**config.mk**
```make
export PLATFORM = asap7
export DESIGN_NAME = l1_refill_biu
export DESIGN_NICKNAME = d
export VERILOG_FILES = /design/src/rtl/l1_biu_pkg.sv /design/src/rtl/l1_biu_watchdog.sv /design/src/rtl/l1_refill_biu.sv
export SDC_FILE = /design/constraint.sdc
export NUM_CORES = 1
export LEC_CHECK = 0
export ABC_AREA = 1
export BUFFER_PORTS_ARGS = -buffer_cell BUFx2_ASAP7_75t_R
export CORE_ASPECT_RATIO = 0.8
export CORE_MARGIN = 0.5
export CORE_UTILIZATION = 55
export CORNER = TC
export DETAILED_ROUTE_END_ITERATION = 7
export PLACE_DENSITY = 0.86
export SLEW_MARGIN = 0
export SYNTH_ARGS = -nofsm -noshare
export SYNTH_HDL_FRONTEND = slang
export SYNTH_HIERARCHICAL = 1
export SYNTH_MINIMUM_KEEP_SIZE = 0
export SYNTH_SLANG_ARGS = --single-unit
```
**constraint.sdc**
```tcl
# times in ps, capacitances in fF
create_clock -name clk -period 611 [get_ports clk]
set_input_delay 122.2 -clock clk [delete_from_list [all_inputs] [get_ports clk]]
set_output_delay 122.2 -clock clk [all_outputs]
set_load 2 [all_outputs]
```
**src/rtl/l1_biu_pkg.sv**
```systemverilog
// rtl/l1_biu_pkg.sv - shared state encoding, defaults and helpers for the L1 refill bus interface
package l1_biu_pkg;

  // Controller states: three request kinds plus a one-cycle settle after success or abort
  typedef enum logic [2:0] {
    ST_IDLE  = 3'd0,
    ST_FILL  = 3'd1,
    ST_SRD   = 3'd2,
    ST_SWR   = 3'd3,
    ST_DONE  = 3'd4,
    ST_FAULT = 3'd5
  } biu_state_t;

  localparam int DEFAULT_ADDR_WIDTH     = 24;
  localparam int DEFAULT_LINE_SIZE      = 128;
  localparam int DEFAULT_TIMEOUT_CYCLES = 255;

  // Offset width within a cache line; LINE_SIZE is a power of two
  function automatic int line_wid_of(input int line_size);
    return $clog2(line_size);
  endfunction

endpackage

```
**src/rtl/l1_biu_watchdog.sv**
```systemverilog
// rtl/l1_biu_watchdog.sv - bus watchdog: flags a request left unacknowledged for TIMEOUT_CYCLES cycles
module l1_biu_watchdog #(
  parameter int TIMEOUT_CYCLES = 255
) (
  input  logic clk,
  input  logic rst,
  input  logic bus_req,
  input  logic bus_ack,
  output logic expired
);

  localparam int CW = $clog2(TIMEOUT_CYCLES + 1);
  localparam logic [CW-1:0] LIMIT = CW'(TIMEOUT_CYCLES);

  logic [CW-1:0] count;

  // Count waiting cycles of an outstanding request; an ack or a dropped request restarts the count
  always_ff @(posedge clk or negedge rst) begin
    if (!rst) begin
      count <= '0;
    end else if (!bus_req || bus_ack) begin
      count <= '0;
    end else if (count != LIMIT) begin
      count <= count + 1'b1;
    end
  end

  // Expiry only counts when the bus has not answered in this very cycle
  assign expired = bus_req && !bus_ack && (count == LIMIT);

endmodule

```
**src/rtl/l1_refill_biu.sv**
```systemverilog
// rtl/l1_refill_biu.sv - L1-I bus master: line fills, single reads, write-throughs; watchdog under L1_BIU_TIMEOUT_EN
module l1_refill_biu
  import l1_biu_pkg::*;
#(
  parameter int ADDR_WIDTH     = DEFAULT_ADDR_WIDTH,
  parameter int LINE_SIZE      = DEFAULT_LINE_SIZE,
  parameter int LINE_WID       = line_wid_of(LINE_SIZE),
  parameter int TIMEOUT_CYCLES = DEFAULT_TIMEOUT_CYCLES
) (
  input  logic                  clk,
  input  logic                  rst,
  input  logic                  read_line_req,
  input  logic                  read_req,
  input  logic                  write_through_req,
  input  logic [ADDR_WIDTH-1:0] pa,
  input  logic [7:0]            wt_data,
  output logic [7:0]            line_data,
  output logic [LINE_WID:0]     addr_count,
  output logic                  line_write,
  output logic                  cache_entry_refill,
  output logic                  trans_rdy,
  output logic                  bus_error,
  output logic                  bus_req,
  output logic                  bus_we,
  output logic [ADDR_WIDTH-1:0] bus_addr,
  output logic [7:0]            bus_wdata,
  input  logic [7:0]            bus_rdata,
  input  logic                  bus_ack,
  input  logic                  bus_err
);

  localparam logic [LINE_WID-1:0] LAST_OFFSET = {LINE_WID{1'b1}};

  biu_state_t          state;
  logic [LINE_WID-1:0] offset;
  logic [LINE_WID-1:0] data_offset;
  logic                ack_seen;
  logic                xfer_ok;
  logic                xfer_fail;
  logic                wd_expired;

  // An ack only means something while a request is actually on the bus
  assign ack_seen   = bus_req && bus_ack;
  assign xfer_ok    = ack_seen && !bus_err;
  assign xfer_fail  = (ack_seen && bus_err) || wd_expired;
  assign addr_count = {1'b0, data_offset};

`ifdef L1_BIU_TIMEOUT_EN
  l1_biu_watchdog #(
    .TIMEOUT_CYCLES(TIMEOUT_CYCLES)
  ) u_watchdog (
    .clk     (clk),
    .rst     (rst),
    .bus_req (bus_req),
    .bus_ack (bus_ack),
    .expired (wd_expired)
  );
`else
  logic unused_timeout;
  assign wd_expired     = 1'b0;
  assign unused_timeout = (TIMEOUT_CYCLES != 0);
`endif

  // Request sequencer: bus handshake, fill offset walk and one-cycle result strobes
  always_ff @(posedge clk or negedge rst) begin
    if (!rst) begin
      state              <= ST_IDLE;
      offset             <= '0;
      data_offset        <= '0;
      line_data          <= '0;
      line_write         <= 1'b0;
      cache_entry_refill <= 1'b0;
      trans_rdy          <= 1'b0;
      bus_error          <= 1'b0;
      bus_req            <= 1'b0;
      bus_we             <= 1'b0;
      bus_addr           <= '0;
      bus_wdata          <= '0;
    end else begin
      line_write         <= 1'b0;
      cache_entry_refill <= 1'b0;
      trans_rdy          <= 1'b0;
      bus_error          <= 1'b0;
      case (state)
        ST_IDLE: begin
          offset <= '0;
          if (read_line_req) begin
            state    <= ST_FILL;
            bus_we   <= 1'b0;
            bus_addr <= {pa[ADDR_WIDTH-1:LINE_WID], {LINE_WID{1'b0}}};
          end else if (read_req) begin
            state    <= ST_SRD;
            bus_we   <= 1'b0;
            bus_addr <= pa;
          end else if (write_through_req) begin
            state     <= ST_SWR;
            bus_we    <= 1'b1;
            bus_addr  <= pa;
            bus_wdata <= wt_data;
          end
        end
        ST_FILL: begin
          if (xfer_fail) begin
            bus_req   <= 1'b0;
            bus_error <= 1'b1;
            state     <= ST_FAULT;
          end else if (xfer_ok) begin
            line_data   <= bus_rdata;
            data_offset <= offset;
            line_write  <= 1'b1;
            if (offset == LAST_OFFSET) begin
              bus_req            <= 1'b0;
              cache_entry_refill <= 1'b1;
              trans_rdy          <= 1'b1;
              state              <= ST_DONE;
            end else begin
              offset                  <= offset + 1'b1;
              bus_addr[LINE_WID-1:0]  <= offset + 1'b1;
            end
          end else if (!bus_req) begin
            bus_req <= 1'b1;
          end
        end
        ST_SRD: begin
          if (xfer_fail) begin
            bus_req   <= 1'b0;
            bus_error <= 1'b1;
            state     <= ST_FAULT;
          end else if (xfer_ok) begin
            bus_req   <= 1'b0;
            line_data <= bus_rdata;
            trans_rdy <= 1'b1;
            state     <= ST_DONE;
          end else if (!bus_req) begin
            bus_req <= 1'b1;
          end
        end
        ST_SWR: begin
          if (xfer_fail) begin
            bus_req   <= 1'b0;
            bus_error <= 1'b1;
            state     <= ST_FAULT;
          end else if (xfer_ok) begin
            bus_req   <= 1'b0;
            trans_rdy <= 1'b1;
            state     <= ST_DONE;
          end else if (!bus_req) begin
            bus_req <= 1'b1;
          end
        end
        ST_DONE, ST_FAULT: begin
          bus_we <= 1'b0;
          state  <= ST_IDLE;
        end
        default: begin
          bus_req <= 1'b0;
          state   <= ST_IDLE;
        end
      endcase
    end
  end

endmodule
```
After elaboration in Yosys (flattened, before gate mapping)
Cells that the tools add are included.

storage, ports and cells
  register bits = 63
  input port bits = 47
  output and inout port bits = 54
  logic and storage cells = 91

operators by class
  add/subtract/negate cells = 1
  equal/unequal tests = 14
  muxes and demuxes = 37
  bitwise logic cells = 4
  reductions and logical operators = 22

operators by type and width
  operator             count
  $mux 24              3
  $pmux 7 s2           2
  $mux 3               8
  $mux 7               3
  $mux 1               17
  $reduce_and 4->1     3
  $pmux 3 s3           1
  $ne 4x4->1 const B   2
  $add 7x1->7 const B  1
  $eq 7x7->1 const B   1
  $eq 3x2->1 const B   2
  $eq 3x3->1 const B   2
  $ne 2x2->1 const B   3
  $ne 3x3->1 const B   2
  $reduce_and 2->1     3
  $reduce_and 3->1     2
  $reduce_or 2->1      3
  $reduce_or 3->1      2
  $reduce_and 5->1     1
  $not 1->1            4
  $pmux 1 s2           2
  $reduce_bool 2->1    2
  $eq 3x1->1 const B   1
  $logic_and 1x1->1    3
  5 further kinds      5

Logic depth before layout (Yosys ltp)
Gate-level depths: netlist (run 1).

  depth after elaboration = 5
  gate-level depth with buffers = 8

Worst setup path before layout (run 1)
No wires, ideal clock.

  kind = in2reg
  start point = input port write_through_req
  end point = register bus_addr[0]
  library setup time = 28.5 ps
  arrival = 291.4 ps
  required time = 582.5 ps
  setup slack = 291.2 ps
  cell stages on the path = 7
  path buffers = 1
  path through = BUFx2 -> INVx2 -> NAND2x2 -> NOR2x2 -> INVx1 -> NAND2x2 -> OAI21x1

on the way
  word-level cells in the longest chain between the ends = 2

ends and longest elaborated chain
  element                            RTL line             RTL
  start: declaration                 l1_refill_biu.sv:14  input logic write_through_req,
  $ne 4x4->1 (no source line)        --
  $reduce_and 5->1 (no source line)  --
  end signal: assignment             l1_refill_biu.sv:90  bus_addr <= {pa[ADDR_WIDTH-1:LINE_WID], {LINE_WID{1'b0}}};
  end signal: assignment             l1_refill_biu.sv:94  bus_addr <= pa;
  end signal: assignment             l1_refill_biu.sv:98  bus_addr <= pa;
  end: declaration                   l1_refill_biu.sv:25  output logic [ADDR_WIDTH-1:0] bus_addr,

Every way passes these cells.
A chain may end at the register's enable or synchronous reset.

Worst setup path in the final report (run 1)
  start point = register state[0]
  end point = register bus_addr[2]

on the way
  word-level cells in the longest chain between the ends = 3
  elaborated cells between the ends (all ways) = 9
  classes of those cells = 5 x eq/ne; 1 x mux; 3 x reduce/logical

ends and longest elaborated chain
  element                                              RTL line             RTL
  start: declaration                                   l1_refill_biu.sv:34  biu_state_t state;
  start signal: assignment                             l1_refill_biu.sv:67  state <= ST_IDLE;
  start signal: assignment                             l1_refill_biu.sv:88  state <= ST_FILL;
  start signal: assignment                             l1_refill_biu.sv:92  state <= ST_SRD;
  $eq 3x1->1 or $logic_not 3->1 (tied branches)        l1_refill_biu.sv:84  case (state)
  $ne 2x2->1 (no source line) (tied with other cells)  --
  $reduce_and 5->1 (no source line)                    --

Parallel ways exist; a longest one is shown, timed or not.

==> results of run 1 <==
[final timing paths]
path                       startpoint      endpoint  slack (ps)  cells past startpoint
min in group asynchronous         rst  bus_addr[12]          97                      2
min reg2reg                    bus_we        bus_we          56                      1
max reg2reg                  state[0]   bus_addr[2]         224                      6
min                            bus_we        bus_we          56                      1
max in group asynchronous         rst   bus_addr[6]         462                      2
max                          state[0]   bus_addr[2]         224                      6
[sequential cells by signal, indices dropped and copies added (netlist names)]
register	count
cache_entry_refill	1
data_offset	7
line_write	1
offset	7
bus_wdata	8
trans_rdy	1
line_data	8
state	3
bus_req	1
bus_we	1
bus_error	1
bus_addr	24
[worst max-delay path, cell delays in order, from the launching register on]
cell and delay, ps:
DFFASRHQNx1 97, INVx2 33, NAND3x2 44, NOR2x2 55
AOI21x1 88, OAI21x1 29, OAI21x1 12
[area by class of cell]
type,count,area [sq um]
Tie cell,64,2.80
Timing Repair Buffer,100,7.30
Inverter,72,3.27
Tap cell,62,1.81
Sequential cell,63,23.9
Clock buffer,12,1.11
Fill cell,467,26.7
Multi-Input combinational cell,200,20.5
Clock inverter,4,0.335
[per-layer routing]
layer / global-route usage / up-vias / wire (microns)
M4: 0.0330 / 67 / 93
M3: 0.208 / 260 / 425
M5: 0.0372 / 0 / 40
M2: 0.246 / 1885 / 338
M6: 0 / 0 / 0
M7: 0 / - / 0
M1: - / 1361 / -
[metrics by stage]
step                      instances  hold WS (ps)  cell area [sq um]
after floorplan                 412          55.1               51.6
after global placement          561          57.1               59.6
after detailed placement        561          57.0               59.6
after CTS                       577          55.3               61.0
after global routing            577          57.3               61.0
final                           577          55.5               61.0
[kinds of logic (layout without fill, tap and decap cells)]
group                     count (synthesis)  after routing
AOI/OAI and AO/OA                        83             83
xor gates and xnor gates                  1              1
buffers and inverters                    85            188
DFF                                      63             63
other                                     2             64
and+or+nand+nor                         116            116
[cell usage in the layout (no fill, tap or decap)]
| cell | Yosys | layout |
|---|---|---|
| BUFx2 | 10 | 109 |
| INVx1 | 66 | 66 |
| DFFASRHQNx1 | 63 | 63 |
| TIEHIx1 | 1 | 63 |
| AO21x1 | 37 | 37 |
| AND3x1 | 31 | 31 |
| NOR2x1 | 30 | 30 |
| OAI21x1 | 26 | 26 |
| NAND2x1 | 23 | 23 |
| AOI21x1 | 18 | 18 |
| AND4x1 | 8 | 8 |
| INVx2 | 5 | 5 |
| NOR2x2 | 5 | 5 |
| AND2x2 | 5 | 5 |
| NAND3x1 | 3 | 3 |
| NOR3x1 | 3 | 3 |
| NAND2x2 | 3 | 3 |
| INVx4 | 1 | 2 |
| NAND3x2 | 2 | 2 |
| OA21x2 | 2 | 2 |
| INVx3 | 0 | 2 |
| OR4x1 | 1 | 1 |
| NOR3x2 | 1 | 1 |
| XOR2x2 | 1 | 1 |
| OR3x1 | 1 | 1 |
| TIELOx1 | 1 | 1 |
| INVx5 | 0 | 1 |
| BUFx8 | 0 | 1 |
| BUFx10 | 0 | 1 |
| BUFx3 | 1 | 1 |
[power by group]
group          leakage [nW]  total, mW  switching, mW  internal, mW
clock                  1.61     0.0767         0.0450        0.0317
combinational          27.3      0.295          0.177         0.118
sequential             10.4      0.213         0.0317         0.181
total                  39.3      0.585          0.254         0.331
==> flow_metrics.py, run 1 <==
metrics = {
    "yosys": {
        "synth_top_area_frac": 0.489,
        "avgSynthCellArea_sq_um": 0.140,
        "synth_area_leader_cell": "DFFASRHQNx1",
        "yosysMostFrequentCell": "INVx1",
        "synth_cell_types": 27,
        "synth_comb_area_leader": "simple AND/OR/NAND/NOR gates",
        "syn_area_sq_um": 48.9,
        "synthCells": 350,
        "synth_seq_cells": 63,
        "synthXorXnorAreaFrac": 0.00328,
        "synthArstFlopShare": 1.00,
        "synthTopCellsByArea": "DFFASRHQNx1 49%, AO21x1 6.6%, OAI21x1 6.2%",
        "synth_commonest_cells": "66 x INVx1, 63 x DFFASRHQNx1, 37 x AO21x1, 31 x AND3x1, 30 x NOR2x1",
        "synth-simple-area-share": 0.241,
        "synth_flop_cell": "DFFASRHQNx1",
        "synth-compound-area-share": 0.175,
        "synthAdderAreaFrac": 0,
        "yosysSeqAreaShare": 0.489,
        "yosys_warnings": 32,
    },
    "power_and_ir_drop": {
        "p_leak_nw": 39.3,
        "p_per_area_mw_per_mm2": 9580,
        "ir_drop_mv": 3.18,
        "power_uw": 585,
    },
    "critical_path": {
        "cp_max_fo": 16,
        "critPathKind": "flop to flop",
        "start_kind": "flop",
        "worst_setup_path_end_kind": "flop",
        "crit_arrival_ps": 429,
        "worstPathRequired_ps": 654,
    },
    "hold_path": {
        "hold_class": "flop to flop",
    },
    "outcome": {
        "status": "complete, no violations",
    },
    "clock_tree": {
        "cts_sinks": 63,
        "cts_setup_buffers": 0,
        "cts-buffers-inserted": 9,
        "htree_num_levels": 3,
        "root_buffer": "BUFx2",
        "cts_buffer_depth": 2,
        "cts_resized": 0,
        "hold_buffers": 0,
        "path_clk_slew_ps": 34,
        "tritoncts": "done",
        "clkLatencyLatePin_ps": 62,
    },
    "layout": {
        "drive_gt1_frac": 0.274,
        "post-route-util": 0.696,
        "final_nets": 557,
        "syn2layout_area_growth_pct": 24.9,
        "antenna_cells": 0,
    },
    "die": {
        "coreArea_sq_um": 87.7,
        "die_area_sq_um": 109,
        "die_w_microns": 11.5,
        "initial_core_util": 0.557,
        "rows": 31,
        "io_pins": 101,
        "die_y_microns": 9.43,
    },
    "placed_design": {
        "gp_congestion": 0.538,
        "io_buffer_count": 99,
        "hpwl_microns": 694,
        "place_ws_ps": 228,
    },
    "job": {
        "cap_violations": 0,
    },
    "timing": {
        "tightestPinTransition_ps": 197,
        "setup_tns_ps": 0,
        "worst_slack_ps": 224,
        "period_minus_slack_ps": 387,
        "slew_violations": 0,
        "max_freq_mhz": 2590,
        "finalSetupViolations": 0,
        "rsz0062_at_grt": "false",
        "maxSlewHeadroom": 0.383,
        "fin_skew_ps": 5.99,
        "hold_viol_final": 0,
        "post-route-period-util": 0.633,
    },
    "drt": {
        "viasPerCell": 6.19,
        "drc": 0,
        "drt_pass1_iterations": 3,
        "drt_first_iter_violations": 73,
        "drt_wl_total_microns": 897,
        "wl_per_cell_microns": 1.55,
        "ant_nets": 0,
        "via_count": 3573,
    },
    "grt": {
        "grt_max_degree": 64,
        "grt-ovfl-total": 0,
        "grt_pass1_vias": 3460,
        "grt_pass1_wl_microns": 1500,
        "track_usage": 0.107,
    },
}
(Power assumes the default switching activity.)
==> run 2: changes to the inputs <==
--- a/config.mk
+++ b/config.mk
@@ -9,10 +9,10 @@
 export BUFFER_PORTS_ARGS = -buffer_cell BUFx2_ASAP7_75t_R
 export CORE_ASPECT_RATIO = 0.8
 export CORE_MARGIN = 0.5
-export CORE_UTILIZATION = 55
+export CORE_UTILIZATION = 49
 export CORNER = TC
 export DETAILED_ROUTE_END_ITERATION = 7
-export PLACE_DENSITY = 0.86
+export PLACE_DENSITY = 0.82
 export SLEW_MARGIN = 0
 export SYNTH_ARGS = -nofsm -noshare
 export SYNTH_HDL_FRONTEND = slang
==> constraint.sdc (replaced) <==
# times in ps, capacitances in fF
create_clock -name clk -period 345 [get_ports clk]
set_input_delay 69 -clock clk [delete_from_list [all_inputs] [get_ports clk]]
set_output_delay 69 -clock clk [all_outputs]
set_load 2 [all_outputs]
==> run 2 against run 1 <==
  * Critical path depth decreased by 1
  * Clock power increased by 110%
  * Core utilization decreased by 5.1 points
  * Sequential power increased by 77%
  * Register-to-register slack got worse by 180 ps
  * Non-clock buffer count increased by 7
  * Largest cell class unchanged
==> flow_metrics.py, run 2 (synthesis gave the netlist of run 1 again) <==
metrics = {
    "outcome": {
        "status": "complete, no violations",
    },
    "job": {
        "cap_violations": 0,
    },
    "timing": {
        "hold_viol_final": 0,
        "maxSlewHeadroom": 0.550,
        "slew_violations": 0,
        "period_minus_slack_ps": 298,
        "worst_slack_ps": 47.3,
        "rsz0062_at_grt": "false",
        "finalSetupViolations": 0,
        "max_freq_mhz": 3360,
        "setup_tns_ps": 0,
        "post-route-period-util": 0.863,
        "fin_skew_ps": 4.09,
        "tightestPinTransition_ps": 144,
    },
    "power_and_ir_drop": {
        "ir_drop_mv": 7.34,
        "p_per_area_mw_per_mm2": 17300,
        "p_leak_nw": 40.9,
    },
    "critical_path": {
        "reg2reg_to": "line_data[1]",
        "startpoint": "state[2]",
        "cp-endpoint": "line_data[1]",
        "cp_max_fo": 16,
        "worst_setup_path_end_kind": "flop",
        "critPathKind": "flop to flop",
        "start_kind": "flop",
        "worstPathRequired_ps": 400,
        "r2r_cells": 5,
        "reg2reg_from": "state[2]",
        "crit_arrival_ps": 353,
        "rrSetupSlack_ps": 47,
    },
    "layout": {
        "regMostFlops": "bus_addr",
        "layout.cells.most_common_list": "100 x BUFx2, 66 x INVx1, 63 x DFFASRHQNx1, 63 x TIEHIx1, 37 x AO21x1",
        "antenna_cells": 0,
        "largest_reg_flops": 24,
        "regArea_sq_um": 23.9,
        "drive_gt1_frac": 0.284,
        "final_common_cell": "BUFx2",
        "reg_top3": "bus_addr: 24 flops, bus_wdata: 8 flops, line_data: 8 flops",
        "multi_input_area_sq_um": 20.5,
        "fillers": 510,
        "final_nets": 564,
        "syn2layout_area_growth_pct": 26.9,
    },
    "drt": {
        "drt_first_iter_violations": 47,
        "drt_wl_total_microns": 947,
        "wl_per_cell_microns": 1.62,
        "viasPerCell": 6.28,
        "drc": 0,
        "ant_nets": 0,
        "drt_pass1_iterations": 4,
        "via_count": 3678,
    },
    "grt": {
        "grt_max_degree": 35,
        "grt_pass1_wl_microns": 1540,
        "grt-ovfl-total": 0,
        "track_usage": 0.0997,
        "grt_pass1_vias": 3386,
    },
    "placed_design": {
        "gp_congestion": 0.544,
        "place_ws_ps": 50.2,
        "io_buffer_count": 99,
        "hpwl_microns": 732,
    },
    "die": {
        "die_area_sq_um": 121,
        "initial_core_util": 0.508,
        "rows": 32,
        "die_w_microns": 12.2,
        "die_y_microns": 9.93,
        "coreArea_sq_um": 96.1,
        "io_pins": 101,
    },
    "clock_tree": {
        "hold_buffers": 0,
        "clkLatencyLatePin_ps": 62,
        "cts_sinks": 63,
        "htree_num_levels": 3,
        "cts-buffers-inserted": 9,
        "cts_buffer_depth": 2,
        "cts_resized": 0,
        "cts_setup_buffers": 0,
        "path_clk_slew_ps": 21,
        "tritoncts": "done",
        "root_buffer": "BUFx4",
    },
    "hold_path": {
        "hold_class": "input port to async pin",
    },
}
## run 2: cell count changes in the layout (fill, tap and decap cells not counted)
| cell | change |
|---|---|
| BUFx2 | -9 |
| BUFx4 | +9 |
| BUFx6f | +1 |
| BUFx3 | +6 |
## run 2: worst min-delay path by stage
stage	from	to	depth (start not counted)
detailed placement	bus_we	bus_we	1
floorplan	rst	bus_addr[0]	0
global route	bus_rdata[2]	line_data[2]	3
CTS	bus_rdata[5]	line_data[5]	3
global placement	bus_we	bus_we	1
finish	rst	bus_addr[2]	1
## run 2: power breakdown
group	internal [mW]	switching, mW	total [mW]
registers	0.322	0.0559	0.378
clock network	0.0767	0.0812	0.158
logic	0.219	0.317	0.536
## run 2: layout make-up
type	count	area share
Tap cell	64	0.0301
Sequential cell	63	0.385
Clock inverter	4	0.00541
Multi-Input combinational cell	200	0.331
Inverter	72	0.0527
Timing Repair Buffer	107	0.129
Tie cell	64	0.0451
Clock buffer	12	0.0221
## run 2: metrics by stage
stage,power [mW],instance area [sq um],hold slack (ps),util,std cells
after floorplan,0.782,51.6,47.8,-,412
final,1.07,62.0,22.6,0.645,586
after CTS,1.08,62.0,24.2,0.645,586
after detailed placement,0.921,60.3,58.1,0.628,570
after global placement,0.913,60.3,57.2,0.628,570
after global routing,1.11,62.0,22.8,0.645,586
## run 2: critical path, stage by stage (launching register included)
cell and delay, ps:
DFFASRHQNx1 96, INVx2 33, NOR2x1 22, NAND3x1 78, AND3x1 47, NOR2x1 12
## run 2: routing by layer
| metal | wire (microns) | global-route usage |
|---|---|---|
| M2 | 363 | 0.254 |
| M6 | 0 | 0 |
| M5 | 39 | 0.0326 |
| M3 | 421 | 0.178 |
| M4 | 122 | 0.0304 |
| M7 | 0 | 0 |
==> run 3: changes to the inputs <==
==> constraint.sdc (replaced) <==
# times in ps, capacitances in fF
create_clock -name clk -period 244 [get_ports clk]
set_input_delay 48.8 -clock clk [delete_from_list [all_inputs] [get_ports clk]]
set_output_delay 48.8 -clock clk [all_outputs]
set_load 2 [all_outputs]
==> run 3 against run 2 <==
  * Critical path type unchanged
  * Total power rose by 50%
  * Sequential power is 35% higher
  * Worst hold slack got worse by 20 ps
  * Via count increased by 0.46%
  * Global-route usage is essentially flat
  * Sequential share of layout area shrank 1.8 points
==> flow_metrics.py, run 3 (synthesis gave the netlist of run 1 again) <==
metrics = {
    "outcome": {
        "status": "complete, no violations",
    },
    "power_and_ir_drop": {
        "power_mw": 1.61,
        "p_per_area_mw_per_mm2": 24800,
        "ir_drop_mv": 11.0,
        "power_frac_clock": 0.146,
        "p_switching_uw": 652,
        "pwr-share-comb": 0.536,
        "p_leak_nw": 46.6,
        "seqPwrFrac": 0.318,
        "swShare": 0.405,
        "intPower_uw": 957,
    },
    "grt": {
        "grt_pass1_wl_microns": 1560,
        "grt_max_degree": 64,
        "grt-ovfl-total": 0,
        "track_usage": 0.0999,
        "grt_pass1_vias": 3647,
    },
    "critical_path": {
        "startpoint": "state[0]",
        "worst_setup_path_end_kind": "flop",
        "cp_max_fo": 5,
        "start_kind": "flop",
        "critPathKind": "flop to flop",
        "crit_arrival_ps": 283,
        "r2r_cells": 7,
        "rrSetupSlack_ps": 4,
        "reg2reg_from": "state[0]",
        "worstPathRequired_ps": 287,
    },
    "layout": {
        "fillers": 526,
        "regArea_sq_um": 23.9,
        "regMostFlops": "bus_addr",
        "reg_top3": "bus_addr: 24 flops, bus_wdata: 8 flops, line_data: 8 flops",
        "layout.cells.most_common_list": "99 x BUFx2, 66 x INVx1, 63 x DFFASRHQNx1, 63 x TIEHIx1, 37 x AO21x1",
        "layout.cells.non_filler": 610,
        "multi_input_area_sq_um": 20.6,
        "syn2layout_area_growth_pct": 33.0,
        "final_nets": 589,
        "postLayoutCellArea_sq_um": 65.0,
        "antenna_cells": 0,
        "final_common_cell": "BUFx2",
        "post-route-util": 0.676,
        "largest_reg_flops": 24,
        "drive_gt1_frac": 0.319,
    },
    "timing": {
        "max_freq_mhz": 4170,
        "period_minus_slack_ps": 240,
        "tightestPinTransition_ps": 143,
        "fin_skew_ps": 3.38,
        "maxSlewHeadroom": 0.552,
        "slew_violations": 0,
        "hold_viol_final": 0,
        "fin_worst_hold_slack_ps": 2.95,
        "post-route-period-util": 0.984,
        "rsz0062_at_grt": "true",
        "finalSetupViolations": 0,
    },
    "clock_tree": {
        "path_clk_slew_ps": 21,
        "cts-buffers-inserted": 9,
        "root_buffer": "BUFx4",
        "htree_num_levels": 3,
        "cts_sinks": 63,
        "clkLatencyLatePin_ps": 61,
        "cts_buffer_depth": 2,
        "tritoncts": "done",
    },
    "placed_design": {
        "io_buffer_count": 99,
        "gp_congestion": 0.544,
        "place_inst": 588,
        "placed_cell_area_sq_um": 62.3,
        "hpwl_microns": 727,
    },
    "job": {
        "cap_violations": 0,
    },
    "drt": {
        "viasPerCell": 6.06,
        "drc": 0,
        "drt_wl_total_microns": 950,
        "wl_per_cell_microns": 1.56,
        "ant_nets": 0,
        "drt_pass1_iterations": 3,
        "drt_first_iter_violations": 41,
        "routed.top_layer": "M5",
        "via_count": 3695,
        "dr_wl_m3_microns": 459,
        "wl_m2_microns": 349,
        "wl_m4_microns": 94,
    },
    "die": {
        "initial_core_util": 0.508,
        "io_pins": 101,
        "rows": 32,
        "die_w_microns": 12.2,
        "die_y_microns": 9.93,
        "coreArea_sq_um": 96.1,
        "die_area_sq_um": 121,
    },
    "hold_path": {
        "hold_class": "input port to async pin",
    },
}
-- run 3: changes by cell type in the layout (fill, tap and decap cells not counted), sizes merged --
cell  delta
BUF     +26
INV      -2
-- run 3: power by group through the flow --
stage                     combinational, mW  clock, mW  sequential, mW
after CTS                             0.846      0.238           0.515
after floorplan                       0.584          0           0.529
after global routing                  0.903      0.247           0.519
final                                 0.863      0.235           0.512
after global placement                0.828          0           0.520
after detailed placement              0.840          0           0.523
-- run 3: per-layer routing --
metal | GRT usage | vias up
M2 | 0.219 | 1953
M1 | - | 1424
M3 | 0.202 | 250
M6 | 0 | 0
M4 | 0.0346 | 68
M7 | 0 | -
M5 | 0.0354 | 0
-- run 3: what timing repair did --
item / in CTS / in global routing
hold buffers: 0 / 0
pin swaps: 2 / 3
endpoints found under the setup margin: 8 / 19
gates resized for setup: 0 / 4
setup buffers: 1 / 6
-- run 3: cell type report --
| class | count | area share |
|---|---|---|
| flip-flops and latches | 63 | 0.368 |
| multi-input cells | 200 | 0.318 |
| repair buffers | 132 | 0.165 |
| inverters | 72 | 0.0505 |
| tie cells | 64 | 0.0431 |
| well taps | 64 | 0.0287 |
| clock buffers | 13 | 0.0254 |
| clock inverters | 2 | 0.00224 |
-- run 3: path summary, 6_finish.rpt --
check                                     to
worst max-delay path               offset[1]
worst min-delay path             bus_addr[4]
worst max register to register     offset[1]
worst min register to register        bus_we
max in group asynchronous       bus_addr[12]
min in group clk                line_data[5]
-- run 3: metrics by stage --
| step | worst slack (ps) | setup TNS [ps] |
|---|---|---|
| finish | 3.93 | 0 |
| global route | -3.72 | -12.4 |
| CTS | 1.73 | 0 |
| detailed placement | -2.91 | -4.56 |
| global placement | 2.20 | 0 |
| floorplan | -43.6 | -741 |
-- run 3: worst max-delay path: stages (launching register included) --
cell         delay [ps]
DFFASRHQNx1          80
BUFx3                34
NOR3x2               18
NAND2x2              14
OAI21x1              29
BUFx6f               29
NAND2x2               9
OAI21x1               8
